**config.mk**
```make
export PLATFORM = asap7
export DESIGN_NAME = mean_square_window
export DESIGN_NICKNAME = d
export VERILOG_FILES = /design/src/rtl/pq_pkg.sv /design/src/rtl/sm_square.sv /design/src/rtl/mean_square_window.sv
export SDC_FILE = /design/constraint.sdc
export NUM_CORES = 1
export LEC_CHECK = 0
export BUFFER_PORTS_ARGS = -buffer_cell BUFx2_ASAP7_75t_R
export CAP_MARGIN = 20
export CORE_MARGIN = 1.2
export CORE_UTILIZATION = 45
export CORNER = BC
export CTS_CLUSTER_SIZE = 8
export DETAILED_ROUTE_END_ITERATION = 12
export GPL_ROUTABILITY_DRIVEN = 0
export SETUP_SLACK_MARGIN = 50.0
export SYNTH_ARGS = -nofsm -noshare
export SYNTH_HDL_FRONTEND = slang
export SYNTH_SLANG_ARGS = --single-unit
```
**constraint.sdc**
```tcl
# times in ps, capacitances in fF
create_clock -name clk -period 1940 [get_ports clk]
set_clock_uncertainty 5 [all_clocks]
set_input_delay 194 -clock clk [delete_from_list [all_inputs] [get_ports clk]]
set_output_delay 194 -clock clk [all_outputs]
set_load 5 [all_outputs]
```
**src/rtl/pq_pkg.sv**
```systemverilog
// Shared width helpers and default sizes for the power-quality datapath.
// Keeps squarer, accumulator and downstream RMS logic agreeing on bit widths.
package pq_pkg;

   localparam int DEF_DATA_W   = 24;
   localparam int DEF_WIN_LOG2 = 8;

   // A DATA_W sign-magnitude sample has DATA_W-1 magnitude bits, so its square needs twice that.
   function automatic int sqWidth(input int dataW);
      return 2 * (dataW - 1);
   endfunction

   function automatic int accWidth(input int dataW, input int winLog2);
      return sqWidth(dataW) + winLog2;
   endfunction

   localparam int SQ_W  = sqWidth(DEF_DATA_W);
   localparam int ACC_W = accWidth(DEF_DATA_W, DEF_WIN_LOG2);

endpackage

```
**src/rtl/sm_square.sv**
```systemverilog
// Two-stage registered sign-magnitude squarer with valid pipeline and flush.
// Also forwards the stage-1 magnitude aligned with its square for peak tracking.
module sm_square
   import pq_pkg::*;
#(
   parameter int DATA_W = DEF_DATA_W
) (
   input  logic                        clk,
   input  logic                        rst,
   input  logic                        flush,
   input  logic                        in_valid,
   input  logic [DATA_W-1:0]           in_data,
   output logic                        out_valid,
   output logic [sqWidth(DATA_W)-1:0]  out_sq,
   output logic [DATA_W-2:0]           out_mag
);

   localparam int MAG_W = DATA_W - 1;
   localparam int SQ_LW = sqWidth(DATA_W);

   logic             r_v1;
   logic [MAG_W-1:0] r_mag1;
   logic             r_v2;
   logic [SQ_LW-1:0] r_sq;
   logic [MAG_W-1:0] r_mag2;

   logic [SQ_LW-1:0] w_magExt;
   logic             w_unusedSign;

   assign w_magExt     = {{MAG_W{1'b0}}, r_mag1};
   assign w_unusedSign = in_data[DATA_W-1];

   // A sample arriving with flush is kept as the first of the new window;
   // only the sample already in stage 1 is dropped.
   always_ff @(posedge clk) begin
      if (rst) begin
         r_v1   <= 1'b0;
         r_mag1 <= '0;
         r_v2   <= 1'b0;
         r_sq   <= '0;
         r_mag2 <= '0;
      end else begin
         r_v1   <= in_valid;
         r_mag1 <= in_data[DATA_W-2:0];
         r_v2   <= r_v1 & ~flush;
         r_sq   <= w_magExt * w_magExt;
         r_mag2 <= r_mag1;
      end
   end

   assign out_valid = r_v2;
   assign out_sq    = r_sq;
   assign out_mag   = r_mag2;

endmodule

```
**src/rtl/mean_square_window.sv**
```systemverilog
// Windowed sum-of-squares / mean-square over 2^WIN_LOG2 samples.
// Optional peak magnitude tracker enabled by defining PEAK_DETECT_EN.
module mean_square_window
   import pq_pkg::*;
#(
   parameter int DATA_W   = DEF_DATA_W,
   parameter int WIN_LOG2 = DEF_WIN_LOG2
) (
   input  logic                                   clk,
   input  logic                                   rst,
   input  logic                                   in_valid,
   input  logic [DATA_W-1:0]                      in_data,
   input  logic                                   win_clr,
   output logic                                   sq_valid,
   output logic [sqWidth(DATA_W)-1:0]             sq_out,
   output logic                                   win_valid,
   output logic [accWidth(DATA_W, WIN_LOG2)-1:0]  win_sum,
   output logic [sqWidth(DATA_W)-1:0]             win_mean,
   output logic [DATA_W-2:0]                      peak_out
);

   localparam int MAG_W = DATA_W - 1;
   localparam int SQ_LW = sqWidth(DATA_W);
   localparam int ACC_LW = accWidth(DATA_W, WIN_LOG2);

   logic              w_sqValid;
   logic [SQ_LW-1:0]  w_sq;
   logic [MAG_W-1:0]  w_mag;
   logic [ACC_LW-1:0] w_sumNext;
   logic              w_last;

   logic [ACC_LW-1:0]   r_acc;
   logic [WIN_LOG2-1:0] r_cnt;
   logic                r_winValid;
   logic [ACC_LW-1:0]   r_winSum;
   logic [SQ_LW-1:0]    r_winMean;

   sm_square #(
      .DATA_W (DATA_W)
   ) u_square (
      .clk       (clk),
      .rst       (rst),
      .flush     (win_clr),
      .in_valid  (in_valid),
      .in_data   (in_data),
      .out_valid (w_sqValid),
      .out_sq    (w_sq),
      .out_mag   (w_mag)
   );

   assign w_sumNext = r_acc + {{WIN_LOG2{1'b0}}, w_sq};
   assign w_last    = (r_cnt == {WIN_LOG2{1'b1}});

   // Clear beats a completing square; the final square folds straight into the result
   // so the next window starts from zero with no dead cycle.
   always_ff @(posedge clk) begin
      if (rst) begin
         r_acc      <= '0;
         r_cnt      <= '0;
         r_winValid <= 1'b0;
         r_winSum   <= '0;
         r_winMean  <= '0;
      end else begin
         r_winValid <= 1'b0;
         if (win_clr) begin
            r_acc <= '0;
            r_cnt <= '0;
         end else if (w_sqValid) begin
            if (w_last) begin
               r_winSum   <= w_sumNext;
               r_winMean  <= w_sumNext[ACC_LW-1:WIN_LOG2];
               r_winValid <= 1'b1;
               r_acc      <= '0;
               r_cnt      <= '0;
            end else begin
               r_acc <= w_sumNext;
               r_cnt <= r_cnt + 1'b1;
            end
         end
      end
   end

`ifdef PEAK_DETECT_EN
   logic [MAG_W-1:0] r_peak;
   logic [MAG_W-1:0] r_peakOut;
   logic [MAG_W-1:0] w_peakNext;

   assign w_peakNext = (w_mag > r_peak) ? w_mag : r_peak;

   // Running maximum follows the accumulator exactly, including its clear rules.
   always_ff @(posedge clk) begin
      if (rst) begin
         r_peak    <= '0;
         r_peakOut <= '0;
      end else if (win_clr) begin
         r_peak <= '0;
      end else if (w_sqValid) begin
         if (w_last) begin
            r_peakOut <= w_peakNext;
            r_peak    <= '0;
         end else begin
            r_peak <= w_peakNext;
         end
      end
   end

   assign peak_out = r_peakOut;
`else
   logic w_unusedMag;

   assign w_unusedMag = ^w_mag;
   assign peak_out    = '0;
`endif

   assign sq_valid  = w_sqValid;
   assign sq_out    = w_sq;
   assign win_valid = r_winValid;
   assign win_sum   = r_winSum;
   assign win_mean  = r_winMean;

endmodule

```
======== Yosys cells after proc, flatten, opt, wreduce, memory -nomap -nowiden ========
Cells that the tools add are included.
storage, ports and cells
  register bits ........................... 234
  bits of input ports ..................... 28
  word-level logic and storage cells ...... 22
  output and inout bits ................... 171
cells by class
  bitwise gates (word level) .............. 3
  reduce and logical (&&, ||, !) cells .... 3
  $mul .................................... 1
  $add $sub $neg .......................... 2
  equality and inequality tests ........... 1
  multiplexer cells ....................... 3
operators with widths
  kind                 count
  $add 54x46->54       1
  $mux 54              1
  $mul 23x23->46       1
  $add 8x1->8 const B  1
  $eq 8x8->1 const B   1
  $mux 8               1
  $reduce_and 3->1     1
  $reduce_or 3->1      1
  $not 1->1            2
  $reduce_or 2->1      1
  $and 1x1->1          1
  $mux 1               1

======== Logic depth before layout (Yosys ltp) ========
  word-level depth ........................ 2
  gate-level depth with buffers ........... 29
  gate-level depth less buffers ........... 27

======== By module ========
From an unflattened synthesis, not the netlist that was laid out.
unflattened totals
  cell total of the unflattened synthesis .. 3422
  area total of the unflattened synthesis .. 395.541 µm²
modules (own cells, without submodules)
  module              cells an instance  seq. area each (µm²)  times used  area an instance (µm²)
  sm_square           2253               26.827                1           257.629
  mean_square_window  1169               34.117                1           137.912

======== Worst setup path after synthesis ========
Ideal clock, no wire load.
  kind .................................... register to register
  start point ............................. register u_square.r_mag1[5]
  end point ............................... register u_square.r_sq[43], in the netlist u_square.out_sq[43]
  cell stages (with the launch flop) ...... 27
  buffers on the path ..................... 3
  slack ................................... 1174.2 ps
  period minus slack after synthesis ...... 765.8 ps
  required time ........................... 1920.0 ps
  arrival ................................. 745.8 ps
  library setup time ...................... 15.0 ps
  cell sequence ........................... DFFHQNx1 -> BUFx2 -> BUFx2 -> BUFx2 -> OR2x2 -> FAx1 -> XNOR2x2 -> XNOR2x2 -> FAx1 -> FAx1 -> INVx1 -> FAx1 -> INVx1 -> FAx1 -> INVx1 -> FAx1 -> XOR2x2 -> NAND2x1 -> OR3x1 -> OAI21x1 -> AO21x1 -> AND4x1 -> OA21x2 -> OA211x2 -> OA33x2 -> XOR2x2 -> AND2x2
on the way
  cells in the longest elaborated chain, start to end .. 1
ends and longest elaborated chain
  item                    line             RTL
  start, declared         sm_square.sv:22  logic [MAG_W-1:0] r_mag1;
  start signal, assigned  sm_square.sv:44  r_mag1 <= in_data[DATA_W-2:0];
  $mul 23x23->46          sm_square.sv:46  r_sq <= w_magExt * w_magExt;
  end signal, assigned    sm_square.sv:46
  end, declared           sm_square.sv:24  logic [SQ_LW-1:0] r_sq;
Every way passes these cells.
A chain may end at the register's enable or synchronous reset.

======== Worst setup path after layout ========
  start point ............................. register u_square.r_mag1[7]
  end point ............................... register u_square.r_sq[45], in the netlist u_square.out_sq[45]
Same word-level chain as after synthesis.

==> results.md <==
- Outcome: complete, no violations
- Slew Viols, Final: 0
- WP buf/inv: 2
- Cell mode on critical path: FAx1
- Vias in the first global route: 22612
- All-layer global routing usage: 9.49%
- Worst VDD drop: 1050 µV
- Hold Buf Count CTS: 0
- Pre-antenna DRT Iters: 4
- GR Overflow Total: 0
- Setup crit end kind: register
- Final ANT Viol Nets: 0
- Crit-path leading delay family: adder cells
- DR WL/cell: 2.14 µm
- CP cell instances: OR2x2 > FAx1 > FAx1 > INVx1 > FAx1 > XOR2x2 > XOR2x2 > FAx1 > INVx1 > FAx1 > OA211x2 > AO21x1 > OA31x2 > OAI21x1 > AO21x1 > AND4x1 > OA21x2 > OA211x2 > OA33x2 > OA21x2 > OA211x2
- PwrDens: 2700 nW/µm²
- M4 Use GR: 1.91%
- Mean post-synth cell area: 0.117 µm²
- Leakage: 282 nW
- Hold Path Class: reg -> reg
- TritonCTS buffer count: 17
- Slew margin rel.: 31.7%
- Rows: 104
- Clock Pin Slew Worst Setup and Hold Paths: 13 ps
- Max Cap Violations: 0
- Fill cells: 4141
- DRC viols: 0
- Post-DP HPWL: 5.78 mm
- CP Class: reg -> reg
- Global-route wire length before repair: 11.5 mm
- Largest area contributor in the netlist: FAx1
- Initial Util: 45.5%
- CTS Sinks: 187
- WL final: 7.26 mm
- Count leader, synth: INVx1
- Antenna Cells: 0
- Fmax: 1160 MHz
- IO buf count: 173
- Register Area: 54.5 µm²
- CTS H-Tree Depth: 4
- Post-synth ARST share: 0%
- Final setup fails: 0
- Routed vias/inst: 6.92
- Synth top cells by count: INVx1 (659), XNOR2x2 (281), FAx1 (279)
- Cts repair resizes: 0
- Gate Count Post-Synth: 3083
- Worst skew pair latency: 71 ps
- Die width: 30.7 µm
- CTS root buf: BUFx8
- Final hold vios: 0
- Critical path fanouts, max: 24
- M3 usage: 19.6%
- GRT busiest layer: M2
- Top Ports: 199
- Worst Setup Start Kind: register
- Multi-input gate area: 261 µm²
- CP max stage delay: 120 ps
- Setup repair bufs after CTS: 0
- YS warnings: 1
- Sequential area share after synthesis: 15.2%
- Worst Path Arrival: 913 ps
- CP required: 1988 ps
- Total Power: 1.02 mW
- Final-stage net count: 3426
- Routed vias: 23467
- Setup TNS Final: 0 ps
- Clock Path Buffers: 2
- Area contributors post-synth: FAx1 (16%), DFFHQNx1 (15%), XNOR2x2 (13%)
- Slowest cell on the critical path: DFFHQNx1
- Layout cell share with drive strength beyond 1: 41.1%
- Actual slew at the worst max-slew pin: 219 ps
- Library cells used by synthesis: 44
- Register bit total from synthesis: 187
- CTS tree: built
- Fin crit share: 44.6%
- RSZ-0062 raised after global routing: no
- Post-Syn Area: 360 µm²
- Share of the synthesized area in the top cell type: 15.8%
- Die area: 941 µm²
- M2 GRT Util: 23.2%
- Die H: 30.7 µm
- Largest net degree at the start of global routing: 74
- Layout area overhead: 4.89%
- DRT iter0 DRCs: 480
- Core area: 792 µm²
- Primary FF master, synth: DFFHQNx1
- Fin crit period: 866 ps
-- where the power goes --
group          internal [mW]  leakage [nW]  total (mW)  switching (mW)
Sequential             0.169          30.5       0.189          0.0200
Combinational          0.308           244       0.644           0.336
Clock                  0.117          8.32       0.188          0.0709
-- routing by layer --
metal | routed length, µm | share of wire (%)
M2 | 2930 | 40
M3 | 3600 | 50
M4 | 628 | 8.6
M5 | 100 | 1.4
M6 | 0 | 0
M7 | 0 | 0
-- final cells by class --
cell class              instances  area share (%)
multi-input cells            2031            69.2
flip-flops and latches        187            14.5
inverters                     659            7.64
repair buffers                199            4.05
well taps                     261            2.02
clock buffers                  24            1.98
clock inverters                 8           0.398
tie cells                      24           0.278
-- sequential cells by signal (all words and copies together), names as in the netlist --
signal,flops
r_acc,54
r_cnt,8
u_square.out_sq,45
u_square.out_valid,1
u_square.r_mag1,23
u_square.r_v1,1
win_sum,54
win_valid,1
-- worst min-delay path, stage by stage (launching register included) --
cell      delay, ps
DFFHQNx1         34
OR3x1            11
INVx1             5
-- cells by family (layout without fill, tap and decap cells) --
kind of cell,Yosys count,after routing,share of synthesized area [%]
AO/OA/AOI/OAI,361,361,11.7
XOR/XNOR,426,426,19.0
adder cells (fa/ha/maj),452,452,22.1
buffers and inverters,864,890,12.3
flip-flops,187,187,15.2
other,1,24,0.0122
AND/OR/NAND/NOR,792,792,19.7
-- cells in the final DEF, fill, tap and decap left out, drive strengths merged, types with 10 or more instances in the layout --
cell / instances
OAI21: 22
DFFHQN: 187
AO22: 38
AND2: 181
XOR2: 144
OA211: 72
NOR2: 271
AO21: 67
OR2: 95
OR4: 10
TIELO: 24
AOI21: 29
AO32: 16
OR3: 47
AND4: 13
MAJ: 173
AND3: 44
INV: 664
OA21: 72
XNOR2: 282
FA: 279
BUF: 223
NAND2: 113
-- worst paths after layout --
kind                                               startpoint                        endpoint  slack (ps)  depth (start not counted)
worst max register to register  u_square.r_mag1[7]$_SDFF_PP0_  u_square.out_sq[45]$_SDFF_PP0_        1074                         21
worst min-delay path                 u_square.r_v1$_SDFF_PP0_   u_square.out_valid$_SDFF_PP0_          28                          2
worst min register to register       u_square.r_v1$_SDFF_PP0_   u_square.out_valid$_SDFF_PP0_          28                          2
worst max-delay path            u_square.r_mag1[7]$_SDFF_PP0_  u_square.out_sq[45]$_SDFF_PP0_        1074                         21
-- stage by stage --
stage | setup slack, ps | util [%] | cell area, µm² | hold WS [ps] | cells
floorplan | 1174 | - | 361 | 32.1 | 3106
global route | 1041 | 47.7 | 377 | 30.3 | 3393
CTS | 1081 | 47.7 | 377 | 27.6 | 3393
global placement | 1088 | 46.4 | 368 | 33.2 | 3357
finish | 1074 | 47.7 | 377 | 28.5 | 3393
detailed placement | 1082 | 46.5 | 368 | 33.3 | 3361
(Power assumes the default switching activity.)
